`config.mk`:
```
export PLATFORM = asap7
export DESIGN_NAME = mips_control_unit
export DESIGN_NICKNAME = d
export VERILOG_FILES = /design/src/rtl/cu_pkg.sv /design/src/rtl/cu_decode.sv /design/src/rtl/mips_control_unit.sv
export SDC_FILE = /design/constraint.sdc
export NUM_CORES = 1
export LEC_CHECK = 0
export BUFFER_PORTS_ARGS = -buffer_cell BUFx4_ASAP7_75t_R
export CAP_MARGIN = 25
export CORE_ASPECT_RATIO = 0.9
export CORE_MARGIN = 1.5
export CORE_UTILIZATION = 30
export CORNER = TC
export DETAILED_ROUTE_END_ITERATION = 12
export PLACE_DENSITY_LB_ADDON = 0.08
export RECOVER_POWER = 50
export SLEW_MARGIN = 15
export SYNTH_ARGS = -nofsm -noshare
export SYNTH_HDL_FRONTEND = slang
export SYNTH_SLANG_ARGS = --single-unit
export TNS_END_PERCENT = 30
```
`constraint.sdc`:
```
# times in ps, capacitances in fF
create_clock -name clk -period 500 [get_ports clk]
set_input_delay 125 -clock clk [delete_from_list [all_inputs] [get_ports clk]]
set_output_delay 125 -clock clk [all_outputs]
set_load 2 [all_outputs]
```
`src/rtl/cu_pkg.sv`:
```
// Shared constants and the control bundle for the MIPS-subset decoder.
// CU_ILLEGAL_DET_EN adds an illegal-instruction flag to the bundle.
package cu_pkg;

   typedef enum logic [3:0] {
      ALU_ADD = 4'b0000,
      ALU_SUB = 4'b0001,
      ALU_AND = 4'b0010,
      ALU_OR  = 4'b0011,
      ALU_XOR = 4'b0100,
      ALU_SLL = 4'b0101,
      ALU_SRL = 4'b0110,
      ALU_SRA = 4'b0111,
      ALU_LUI = 4'b1000
   } alu_op_t;

   localparam logic [5:0] OP_RTYPE = 6'b000000;
   localparam logic [5:0] OP_ADDI  = 6'b001000;
   localparam logic [5:0] OP_ANDI  = 6'b001100;
   localparam logic [5:0] OP_ORI   = 6'b001101;
   localparam logic [5:0] OP_XORI  = 6'b001110;
   localparam logic [5:0] OP_LW    = 6'b100011;
   localparam logic [5:0] OP_SW    = 6'b101011;
   localparam logic [5:0] OP_BEQ   = 6'b000100;
   localparam logic [5:0] OP_BNE   = 6'b000101;
   localparam logic [5:0] OP_LUI   = 6'b001111;
   localparam logic [5:0] OP_J     = 6'b000010;
   localparam logic [5:0] OP_JAL   = 6'b000011;

   localparam logic [5:0] F_ADD = 6'b100000;
   localparam logic [5:0] F_SUB = 6'b100010;
   localparam logic [5:0] F_AND = 6'b100100;
   localparam logic [5:0] F_OR  = 6'b100101;
   localparam logic [5:0] F_XOR = 6'b100110;
   localparam logic [5:0] F_SLL = 6'b000000;
   localparam logic [5:0] F_SRL = 6'b000010;
   localparam logic [5:0] F_SRA = 6'b000011;
   localparam logic [5:0] F_JR  = 6'b001000;

   typedef struct packed {
      alu_op_t aluctr;
      logic    reg_wr;
      logic    alu_src;
      logic    reg_dst;
      logic    mem_to_reg;
      logic    mem_wr;
      logic    branch_eq;
      logic    branch_ne;
      logic    jump;
      logic    jump_reg;
      logic    link;
      logic    ext_op;
      logic    shift;
`ifdef CU_ILLEGAL_DET_EN
      logic    illegal;
`endif
   } ctrl_t;

   // All-zero bundle doubles as the reset value and the unknown-instruction NOP.
   localparam ctrl_t CTRL_NOP = '0;

endpackage

```
`src/rtl/cu_decode.sv`:
```
// Purely combinational op/func to control-bundle decoder.
// CU_ILLEGAL_DET_EN flags encodings that fall into the NOP default.
module cu_decode
   import cu_pkg::*;
(
   input  logic [5:0] op,
   input  logic [5:0] func,
   output ctrl_t      ctrl
);

   // func is only examined inside the R-type arm, so an undefined func on an
   // I/J-type instruction cannot leak into the strobes; an undefined op matches
   // no case item and lands on the NOP default.
   always_comb begin
      ctrl = CTRL_NOP;
      case (op)
         OP_RTYPE: begin
            ctrl.reg_dst = 1'b1;
            ctrl.reg_wr  = 1'b1;
            case (func)
               F_ADD: ctrl.aluctr = ALU_ADD;
               F_SUB: ctrl.aluctr = ALU_SUB;
               F_AND: ctrl.aluctr = ALU_AND;
               F_OR:  ctrl.aluctr = ALU_OR;
               F_XOR: ctrl.aluctr = ALU_XOR;
               F_SLL: begin ctrl.aluctr = ALU_SLL; ctrl.shift = 1'b1; end
               F_SRL: begin ctrl.aluctr = ALU_SRL; ctrl.shift = 1'b1; end
               F_SRA: begin ctrl.aluctr = ALU_SRA; ctrl.shift = 1'b1; end
               F_JR: begin
                  ctrl.jump     = 1'b1;
                  ctrl.jump_reg = 1'b1;
                  ctrl.reg_wr   = 1'b0;
                  ctrl.reg_dst  = 1'b0;
               end
               default: begin
                  ctrl = CTRL_NOP;
`ifdef CU_ILLEGAL_DET_EN
                  ctrl.illegal = 1'b1;
`endif
               end
            endcase
         end
         OP_ADDI: begin
            ctrl.aluctr  = ALU_ADD;
            ctrl.alu_src = 1'b1;
            ctrl.reg_wr  = 1'b1;
            ctrl.ext_op  = 1'b1;
         end
         OP_ANDI: begin
            ctrl.aluctr  = ALU_AND;
            ctrl.alu_src = 1'b1;
            ctrl.reg_wr  = 1'b1;
         end
         OP_ORI: begin
            ctrl.aluctr  = ALU_OR;
            ctrl.alu_src = 1'b1;
            ctrl.reg_wr  = 1'b1;
         end
         OP_XORI: begin
            ctrl.aluctr  = ALU_XOR;
            ctrl.alu_src = 1'b1;
            ctrl.reg_wr  = 1'b1;
         end
         OP_LW: begin
            ctrl.aluctr     = ALU_ADD;
            ctrl.alu_src    = 1'b1;
            ctrl.reg_wr     = 1'b1;
            ctrl.mem_to_reg = 1'b1;
            ctrl.ext_op     = 1'b1;
         end
         OP_SW: begin
            ctrl.aluctr  = ALU_ADD;
            ctrl.alu_src = 1'b1;
            ctrl.mem_wr  = 1'b1;
            ctrl.ext_op  = 1'b1;
         end
         OP_BEQ: begin
            ctrl.aluctr    = ALU_SUB;
            ctrl.branch_eq = 1'b1;
            ctrl.ext_op    = 1'b1;
         end
         OP_BNE: begin
            ctrl.aluctr    = ALU_SUB;
            ctrl.branch_ne = 1'b1;
            ctrl.ext_op    = 1'b1;
         end
         OP_LUI: begin
            ctrl.aluctr  = ALU_LUI;
            ctrl.alu_src = 1'b1;
            ctrl.reg_wr  = 1'b1;
         end
         OP_J: ctrl.jump = 1'b1;
         OP_JAL: begin
            ctrl.jump   = 1'b1;
            ctrl.link   = 1'b1;
            ctrl.reg_wr = 1'b1;
         end
         default: begin
            ctrl = CTRL_NOP;
`ifdef CU_ILLEGAL_DET_EN
            ctrl.illegal = 1'b1;
`endif
         end
      endcase
   end

endmodule

```
`src/rtl/mips_control_unit.sv`:
```
// Decode stage: combinational cu_decode followed by one register of latency.
// CU_ILLEGAL_DET_EN adds the registered 'illegal' output.
module mips_control_unit
   import cu_pkg::*;
(
   input  logic       clk,
   input  logic       rst,
   input  logic [5:0] op,
   input  logic [5:0] func,
   output logic [3:0] ALUctr,
   output logic       RegWr,
   output logic       ALUSrc,
   output logic       RegDst,
   output logic       MemtoReg,
   output logic       MemWr,
   output logic       Branch_eq,
   output logic       Branch_ne,
   output logic       Jump,
   output logic       JumpReg,
   output logic       Link,
   output logic       Extop,
   output logic       Shift
`ifdef CU_ILLEGAL_DET_EN
   ,
   output logic       illegal
`endif
);

   ctrl_t ctrl_next;
   ctrl_t ctrl_q;

   cu_decode u_decode (
      .op   (op),
      .func (func),
      .ctrl (ctrl_next)
   );

   // Reset wins over decode on the same edge so a mid-stream reset yields NOP.
   always_ff @(posedge clk) begin
      if (rst) ctrl_q <= CTRL_NOP;
      else     ctrl_q <= ctrl_next;
   end

   assign ALUctr    = ctrl_q.aluctr;
   assign RegWr     = ctrl_q.reg_wr;
   assign ALUSrc    = ctrl_q.alu_src;
   assign RegDst    = ctrl_q.reg_dst;
   assign MemtoReg  = ctrl_q.mem_to_reg;
   assign MemWr     = ctrl_q.mem_wr;
   assign Branch_eq = ctrl_q.branch_eq;
   assign Branch_ne = ctrl_q.branch_ne;
   assign Jump      = ctrl_q.jump;
   assign JumpReg   = ctrl_q.jump_reg;
   assign Link      = ctrl_q.link;
   assign Extop     = ctrl_q.ext_op;
   assign Shift     = ctrl_q.shift;
`ifdef CU_ILLEGAL_DET_EN
   assign illegal   = ctrl_q.illegal;
`endif

endmodule

```
## After elaboration in Yosys (flattened, before gate mapping)

Cells that the tools add are included.

| storage, ports and cells | value |
|---|---|
| bits in registers | 16 |
| bits of input ports | 14 |
| output and inout bits | 16 |
| logic and storage cells | 57 |

| cells by class | value |
|---|---|
| equal/unequal tests | 19 |
| multiplexer cells | 14 |
| bitwise operators | 1 |
| reduce and logical (&&, ||, !) cells | 10 |

Operators by type and width:

| operator | number |
|---|---|
| == test 6 bit (second input constant) | 7 |
| == test 6 x 4 -> 1 bit (second input constant) | 6 |
| == test 6 x 2 -> 1 bit (second input constant) | 4 |
| one-hot mux 4 bit (6 select lines) | 1 |
| one-hot mux 3 bit (7 select lines) | 1 |
| OR reduction 7 bit | 2 |
| == test 6 x 3 -> 1 bit (second input constant) | 2 |
| zero test 6 bit | 2 |
| 2-to-1 mux 1 bit | 9 |
| OR reduction 8 bit | 1 |
| OR reduction 2 bit | 3 |
| OR reduction 5 bit | 1 |
| one-hot mux 1 bit (2 select lines) | 2 |
| OR reduction 3 bit | 1 |
| 2-to-1 mux 2 bit | 1 |
| inverter 1 bit | 1 |

## Longest topological paths before layout

Gate-level depths: netlist (run 1).

| logic depth | value |
|---|---|
| word-level depth | 4 |
| gate-level depth with buffers | 5 |
| depth with buffers taken out | 4 |

## Cells and area by module

Synthesis (run 1) repeated with hierarchy kept, for this count alone.

| unflattened totals | value |
|---|---|
| cell total of the unflattened synthesis | 114 |
| area total of the unflattened synthesis | 13.749 um^2 |

Modules (own cells, without submodules):

| module | times used | cells each | area an instance (um^2) | sequential area each (um^2) |
|---|---|---|---|---|
| mips_control_unit | 1 | 50 | 7.698 | 4.666 |
| cu_decode | 1 | 64 | 6.051 | 0.000 |

## Worst setup path after synthesis (run 1)

OpenSTA, ideal clock, no wires.

| path | value |
|---|---|
| kind | in2reg |
| start | in op[2] |
| end | reg ctrl_q (netlist bit ALUctr[1]) |
| arrival | 251.7 ps |
| data required time | 478.7 ps |
| slack | 227.1 ps |
| cell stages on the path | 5 |
| path buffers | 1 |
| cells stage by stage | BUFx3 OR4x1 OR2x2 AO21x1 AOI21x1 |

| between the ends | value |
|---|---|
| word-level cells in the longest chain between the ends | 3 |
| elaborated cells on any way between the ends | 9 |
| those cells by class | eq/ne (6); mux (1); reduce/logical (2) |

Ends and longest elaborated chain:

| what | RTL line | text |
|---|---|---|
| start, declared | mips_control_unit.sv:8 | `input logic [5:0] op,` |
| == test 6 x 3 -> 1 bit | cu_decode.sv:16 | `case (op)` |
| OR reduction 2 bit (no source line) | n/a |  |
| one-hot mux 4 bit (6 select lines) (*) | cu_decode.sv:16 |  |
| end signal, assigned | mips_control_unit.sv:41 | `else ctrl_q <= ctrl_next;` |
| end, declared | mips_control_unit.sv:30 | `ctrl_t ctrl_q;` |

Every way passes the cells marked *; elsewhere a longest branch is shown, timed or not.
A chain may end at the register's enable or synchronous reset.

## Final worst setup path (run 1)

| path | value |
|---|---|
| start | reg ctrl_q (netlist bit ALUctr[2]) |
| end | out ALUctr[2] |

RTL lines:

| what | RTL line | text |
|---|---|---|
| end, declared | mips_control_unit.sv:10 | `output logic [3:0] ALUctr,` |

No word-level cell between the ends.

==> results.tsv, run 1 <==
stage	metric	value	unit
floorplan	die-area	87.6	µm²
detailed_routing	postRouteAntennaNets	0	
detailed_routing	vias	951	
synth	synth_area	12.1	µm²
cts	cts_resized	0	
outcome	outcome	complete, no violations	
placed_design	dp_cells	175	
synth	ys_types	21	
detailed_routing	avgViaCountPerCell	5.31	
timing	setup_tns	0	ps
floorplan	core	37.7	µm²
cts	cts_buffers	3	
grt	use_m4	2.21	%
pwr	max-vdd-ir-drop	1.01	mV
grt	gr-total-overflow	0	
timing	finalCritPeriodShare	52.0	%
grt	grt_start_max_net_pins	10	
cts	cts_root_buf	BUFx2	
detailed_routing	first_iter_violations	3	
detailed_routing	m3WireLength	108	µm
layout	seqCellArea	4.67	µm²
synth	synth_ff_type	DFFHQNx1	
timing	fmax	3.85	GHz
cts	cts_setup_buffers	0	
placed_design	port-buffer-count	29	
detailed_routing	wire_per_inst	1.35	µm
timing	min_period	260	ps
min_path	hp-class	input port to flop	
critical_path	path_max_fanout	1	
layout	fillCellCount	211	
floorplan	die-width	9.70	µm
floorplan	rows	21	
synth	synthCells	107	
cts	cts.path.max_buffers	2	
detailed_routing	drt-m2-wl	94	µm
cts	cts.hold.buffers_added	0	
floorplan	die_y	9.03	µm
detailed_routing	wl_m4	22	µm
critical_path	arrival	135	ps
critical_path	crit_type	flop to output pin	
run	maxCapViolCount	0	
timing	finalSetupViolations	0	
timing	relSlewSlack	87.7	%
cts	cts_tree	built	
grt	grt_busiest_layer	M2	
synth	yosys_warnings	1	
min_path	min_path_cells	2	
placed_design	place_congestion	0.474	
synth	synth.avg_cell_area	0.113	µm²
layout	stdcell_count	179	
timing	maxSlewViolCount	0	
synth	syn_nets	121	
layout	final_nets	152	
cts	htree_levels	1	
cts	cts_sinks	16	
detailed_routing	drtPass1Iterations	2	
timing	tightestPinTransition	39.4	ps
grt	grt_pass1_vias	961	
layout	drive_above_1_share	33.6	%
floorplan	initial_core_util	32.2	%
critical_path	cp_data_required_time	375	ps
critical_path	critPathLaunchType	flop	
floorplan	ios	30	
grt	grt_use_m2	6.85	%
grt	grtUsagem3	6.66	%
synth	synth_top_cell_area_share	38.5	%
cts	clkTransAtPathRegs	28	ps
synth	yosys-top-cells-area	DFFHQNx1 38%, INVx1 10%, NOR2x1 6.5%	
layout	syn2layout_area_growth	35.1	%
layout	diodes	0	
layout	multiInputGateArea	5.98	µm²
pwr	p_per_area	4420	nW/µm²
detailed_routing	drt_wl_total	242	µm
critical_path	end_kind	output pin	
grt	grt_pass1_wl	410	µm
synth	async_reset_ff_share	0	%
synth	yosysSeqAreaShare	38.5	%
grt	grt_usage	3.60	%
placed_design	hpwlAfterDp	210	µm
timing	hold_viol_final	0	
timing	rsz0062_at_grt	false	
synth	yosysTopAreaCell	DFFHQNx1	
synth	synth-seq-cells	16	
pwr	leakage	14.9	nW
detailed_routing	remaining_drc_errors	0	
[path summary, 6_finish.rpt]
kind	to	from	slack [ps]
worst max-delay path	ALUctr[2]	ALUctr[2]	240
worst min-delay path	MemWr	op[3]	110
[synthesized netlist by cell type, types with 3 or more instances]
library cell   n
AND5x1         3
NOR2x1         9
AO21x1         7
AOI21x1        3
OR3x1          5
AND2x2         5
OA21x2         3
BUFx3          3
AND4x1         3
INVx1         28
DFFHQNx1      16
OR4x1          6
AND3x1         6
[state kept, by name, indices dropped and copies added (netlist names)]
signal     cells
Shift          1
Branch_ne      1
Branch_eq      1
RegWr          1
RegDst         1
MemtoReg       1
Extop          1
Jump           1
Link           1
ALUSrc         1
ALUctr         4
JumpReg        1
MemWr          1
[placed cells by master, fill, tap and decap left out]
cell / netlist / layout
OR2x2: 2 / 2
AND4x1: 3 / 3
NAND2x1: 1 / 1
AO31x2: 1 / 1
AOI21x1: 3 / 3
AND3x1: 6 / 6
DFFHQNx1: 16 / 16
OR3x1: 5 / 5
AND2x2: 5 / 5
NOR2x1: 9 / 9
BUFx4: 0 / 29
BUFx2: 0 / 3
AND5x1: 3 / 3
OR4x1: 6 / 6
OA21x2: 3 / 3
XOR2x2: 1 / 1
BUFx4f: 0 / 1
OAI21x1: 1 / 1
OA211x2: 1 / 1
AO32x1: 2 / 2
AO22x1: 1 / 1
AO21x1: 7 / 7
INVx1: 28 / 28
[routing by layer]
layer	vias up	part of all wire (%)
M6	0	0
M3	48	45
M1	413	-
M7	-	0
M4	17	9.1
M5	0	7.0
M2	473	39
[worst max-delay path, cell delays in order (launching register included)]
cell	delay, ps
DFFHQNx1	54
INVx1	10
BUFx4	27
[cell families after synthesis]
group,count (synthesis),synth area share (%)
AND/OR/NAND/NOR,40,30.6
buffers and inverters,31,12.3
flip-flops,16,38.5
XOR/XNOR,1,1.32
AO/OA/AOI/OAI,19,17.3
[per-stage QoR]
step	hold slack [ps]	power [mW]	util, %	cell area (µm²)	setup WS [ps]
3_3_place_gp	162	0.0524	42.6	16.1	213
5_1_grt	107	0.0746	43.5	16.4	234
4_1_cts	108	0.0731	43.5	16.4	237
3_5_place_dp	162	0.0524	42.6	16.1	209
6_report	110	0.0724	43.5	16.4	240
2_1_floorplan	132	0.0474	-	12.1	227
[final cells by class]
class | count | share of cell area, %
tap | 42 | 7.47
clock buffer | 4 | 2.05
inverter | 28 | 7.47
sequential | 16 | 28.5
multi-input combinational | 60 | 36.5
timing repair buffer | 29 | 18.1
[power by group]
group          switching, mW  internal [mW]
Sequential         0.0000822         0.0380
Combinational        0.00661        0.00595
Clock                 0.0119        0.00983
Total                 0.0186         0.0538
(Power assumes the default switching activity.)
==> run 2: changes to the inputs <==
==> constraint.sdc (replaced) <==
# times in ps, capacitances in fF
create_clock -name clk -period 250 [get_ports clk]
set_input_delay 62.5 -clock clk [delete_from_list [all_inputs] [get_ports clk]]
set_output_delay 62.5 -clock clk [all_outputs]
set_load 2 [all_outputs]
==> results.tsv, run 2 (synthesis results as in run 1) <==
stage	metric	value	unit	change
layout	final_common_cell	BUFx4		
critical_path	cp_slowest_cell	DFFHQNx1		
floorplan	die_y	9.03	µm	unchanged
detailed_routing	wire_per_inst	1.36	µm	+0.41%
detailed_routing	first_iter_violations	3		unchanged
timing	relSlewSlack	87.7	%	about the same
grt	grt_start_max_net_pins	10		unchanged
cts	cts_sinks	16		unchanged
layout	largest_reg_flops	4		unchanged
timing	fmax	5.06	GHz	
pwr	p_clk_share	29.9	%	about the same
timing	finalSetupViolations	0		unchanged
pwr	p_int	0.108	mW	+100%
critical_path	cp_num_buf_inv	2		unchanged
floorplan	die-area	87.6	µm²	unchanged
cts	clkTransAtPathRegs	28	ps	about the same
critical_path	cp_data_required_time	188	ps	-188 ps
timing	finalCritPeriodShare	79.0	%	
pwr	p_per_area	8820	nW/µm²	+100%
layout	syn2layout_area_growth	35.1	%	unchanged
critical_path	crit_chain	INVx1, BUFx4		
placed_design	hpwlAfterDp	210	µm	unchanged
pwr	p_sw	0.0369	mW	+99%
placed_design	place_congestion	0.474		unchanged
floorplan	ios	30		unchanged
critical_path	max_stage_delay	54	ps	about the same
grt	grt_busiest_layer	M2		
timing	rsz0062_at_grt	false		
timing	tightestPinTransition	39.4	ps	-0.000397 ps
layout	drive_above_1_share	33.6	%	unchanged
floorplan	rows	21		unchanged
detailed_routing	drt_wl_total	243	µm	+0.41%
detailed_routing	drtPass1Iterations	2		unchanged
grt	grt_use_m2	6.85	%	unchanged
layout	mostFrequentLayoutCells	29 x BUFx4, 28 x INVx1, 16 x DFFHQNx1		
critical_path	end_kind	output pin		
grt	grt_pass1_vias	961		unchanged
pwr	leakage	14.9	nW	unchanged
critical_path	crit_type	flop to output pin		
critical_path	crit_family	flip-flops		
grt	use_m4	2.21	%	unchanged
cts	cts_setup_buffers	0		unchanged
detailed_routing	avgViaCountPerCell	5.26		-1.1%
outcome	outcome	complete, no violations		
pwr	max-vdd-ir-drop	2.01	mV	+98%
min_path	hp-class	input port to flop		
grt	grt_usage	3.60	%	unchanged
critical_path	critPathLaunchType	flop		
cts	cts_tree	built		
detailed_routing	postRouteAntennaNets	0		unchanged
detailed_routing	remaining_drc_errors	0		unchanged
timing	hold_viol_final	0		unchanged
timing	min_period	197	ps	
pwr	seqPwrFrac	52.7	%	about the same
layout	final_nets	152		unchanged
cts	cts_root_buf	BUFx2		
grt	grt_pass1_wl	410	µm	unchanged
pwr	power_frac_comb	17.4	%	about the same
cts	cts.hold.buffers_added	0		unchanged
layout	diodes	0		unchanged
floorplan	die-width	9.70	µm	unchanged
grt	gr-total-overflow	0		unchanged
floorplan	initial_core_util	32.2	%	unchanged
timing	setup_tns	0	ps	unchanged
cts	cts_resized	0		unchanged
cts	cts.path.max_buffers	2		unchanged
floorplan	core	37.7	µm²	unchanged
timing	maxSlewViolCount	0		unchanged
critical_path	path_max_fanout	1		unchanged
detailed_routing	vias	941		-1.1%
pwr	sw_frac_of_total	25.5	%	-0.14 points
layout	stdcell_count	179		unchanged
placed_design	dp_cells	175		unchanged
grt	grtUsagem3	6.66	%	unchanged
critical_path	arrival	135	ps	about the same
placed_design	port-buffer-count	29		unchanged
run	maxCapViolCount	0		unchanged
cts	htree_levels	1		unchanged
cts	cts_buffers	3		unchanged
## run 2: power groups by stage
stage               clock, mW  sequential [mW]  combinational [mW]
CTS                    0.0446           0.0762              0.0252
finish                 0.0432           0.0762              0.0251
detailed placement          0           0.0796              0.0252
global placement            0           0.0796              0.0252
global route           0.0466           0.0762              0.0263
floorplan                   0           0.0796              0.0153
## run 2: worst paths after layout
path	start	end	slack (ps)	cells after the start
max	ALUctr[2]	ALUctr[2]	53	2
min	op[3]	MemWr	47	2
## run 2: final cells by class
type,count,area (µm²)
clock buffers,4,0.335
fillers,213,21.3
inverters,28,1.22
multi-input cells,60,5.98
flip-flops and latches,16,4.67
well taps,42,1.22
repair buffers,29,2.96
## run 2: layer usage
layer	wire length (µm)	part of all wire, %
M2	94	39
M3	108	44
M4	22	9.1
M5	17	7.0
M6	0	0
M7	0	0
## run 2: stage by stage
step / utilization [%] / power [mW] / hold slack [ps] / setup WS (ps) / instance area (µm²)
finish: 43.5 / 0.145 / 47.0 / 52.5 / 16.4
global route: 43.5 / 0.149 / 44.7 / 46.5 / 16.4
CTS: 43.5 / 0.146 / 45.3 / 49.9 / 16.4
detailed placement: 42.6 / 0.105 / 99.4 / 22.0 / 16.1
global placement: 42.6 / 0.105 / 99.6 / 25.5 / 16.1
floorplan: - / 0.0948 / 69.5 / 39.6 / 12.1
==> run 3: changes to the inputs <==
==> constraint.sdc (replaced) <==
# times in ps, capacitances in fF
create_clock -name clk -period 196 [get_ports clk]
set_input_delay 49 -clock clk [delete_from_list [all_inputs] [get_ports clk]]
set_output_delay 49 -clock clk [all_outputs]
set_load 2 [all_outputs]
==> results.tsv, run 3 (synthesis results as in run 1) <==
stage	metric	value	unit	change
grt	grt_pass1_wl	432	µm	+5.4%
pwr	leakage	16.5	nW	+11%
critical_path	arrival	133	ps	-2 ps
cts	htree_levels	1		unchanged
placed_design	placedInstanceArea	17.5	µm²	+8.7%
detailed_routing	wire_per_inst	1.33	µm	-2.0%
layout	seqCellArea	4.67	µm²	unchanged
outcome	outcome	complete, no violations		
layout	fin_area	17.6	µm²	+7.7%
floorplan	die-area	87.6	µm²	unchanged
layout	mostFrequentLayoutCells	29 x BUFx4, 28 x INVx1, 16 x DFFHQNx1		
min_path	hp-class	input port to flop		
timing	maxSlewViolCount	0		unchanged
floorplan	initial_core_util	32.2	%	unchanged
grt	grt_start_max_net_pins	9		-1
floorplan	die-width	9.70	µm	unchanged
floorplan	ios	30		unchanged
timing	finalCritPeriodShare	93.1	%	
critical_path	end_kind	output pin		
cts	cts_tree	built		
detailed_routing	first_iter_violations	17		+14
cts	cts.hold.buffers_added	0		unchanged
grt	grt_usage	3.84	%	+0.23 points
layout	final_common_cell	BUFx4		
timing	fmax	5.48	GHz	
layout	multiInputGateArea	5.98	µm²	unchanged
cts	cts_setup_buffers	0		unchanged
critical_path	path_max_fanout	1		unchanged
layout	fillCellCount	219		+2.8%
pwr	max-vdd-ir-drop	2.67	mV	+32%
timing	finalSetupViolations	0		unchanged
layout	stdcell_count	194		+8.4%
detailed_routing	postRouteAntennaNets	0		unchanged
cts	cts_root_buf	BUFx2		
floorplan	core	37.7	µm²	unchanged
critical_path	critPathLaunchType	flop		
timing	rsz0062_at_grt	false		
detailed_routing	vias	1009		+7.2%
timing	min_period	182	ps	
timing	hold_viol_final	0		unchanged
cts	cts_sinks	16		unchanged
layout	layout.core_utilization	46.8	%	+3.3 points
placed_design	dp_cells	191		+9.1%
grt	grt_pass1_vias	981		+2.1%
pwr	p_per_area	10200	nW/µm²	+16%
layout	final_nets	168		+11%
layout	largest_reg_flops	4		unchanged
cts	cts_buffers	3		unchanged
run	maxCapViolCount	0		unchanged
detailed_routing	avgViaCountPerCell	5.20		-1.1%
detailed_routing	drt_wl_total	258	µm	+6.2%
critical_path	cp_data_required_time	147	ps	-41 ps
cts	clkTransAtPathRegs	27	ps	-2 ps
cts	cts.path.max_buffers	2		unchanged
critical_path	crit_type	flop to output pin		
detailed_routing	remaining_drc_errors	0		unchanged
cts	cts_resized	0		unchanged
layout	syn2layout_area_growth	45.4	%	
layout	drive_above_1_share	40.1	%	+6.6 points
placed_design	port-buffer-count	29		unchanged
floorplan	rows	21		unchanged
grt	gr-total-overflow	0		unchanged
placed_design	place_congestion	0.463		-2.3%
timing	relSlewSlack	87.8	%	+0.10 points
floorplan	die_y	9.03	µm	unchanged
layout	diodes	0		unchanged
detailed_routing	drtPass1Iterations	2		unchanged
placed_design	hpwlAfterDp	233	µm	+11%
timing	tightestPinTransition	39.1	ps	-0.327 ps
run 3: cell count changes in the layout (fill, tap and decap cells not counted), sizes merged:
cell	delta
BUF	+15
run 3: through the flow:
step / setup slack [ps] / TNS (ps) / hold slack, ps / power [mW]
floorplan: 2.50 / 0 / 56.0 / 0.121
global placement: -10.8 / -38.4 / 86.0 / 0.141
detailed placement: -13.0 / -43.0 / 86.2 / 0.141
CTS: 11.5 / 0 / 34.2 / 0.182
global route: 6.84 / 0 / 32.4 / 0.186
finish: 13.6 / 0 / 35.3 / 0.180
run 3: path summary, 6_finish.rpt:
check / start / to / slack, ps / cells past startpoint
hold / removal: op[0] / Branch_ne / 35 / 2
setup / recovery: ALUctr[1] / ALUctr[1] / 14 / 2
run 3: area by class of cell:
cell class | instances | share of cell area [%]
Clock buffer | 3 | 1.24
Inverter | 28 | 6.94
Multi-Input combinational cell | 60 | 33.9
Sequential cell | 16 | 26.4
Tap cell | 42 | 6.94
Timing Repair Buffer | 45 | 24.5
run 3: critical path: stages, from the launching register on:
cell and delay, ps:
DFFHQNx1 55, INVx1 9, BUFx4 27
run 3: metal layers:
| layer | vias to the layer above | global-route usage, % | wire length, µm |
|---|---|---|---|
| M1 | 444 | - | - |
| M2 | 499 | 7.99 | 106 |
| M3 | 47 | 7.06 | 113 |
| M4 | 19 | 0.723 | 14 |
| M5 | 0 | 3.17 | 24 |
| M6 | 0 | 0 | 0 |
| M7 | - | 0 | 0 |
run 3: power breakdown:
part | leakage [nW] | internal (mW) | switching [mW]
Combinational | 12.8 | 0.0207 | 0.0184
Clock | 0.205 | 0.0159 | 0.0281
Sequential | 3.51 | 0.0970 | 0.000210
Total | 16.5 | 0.134 | 0.0467
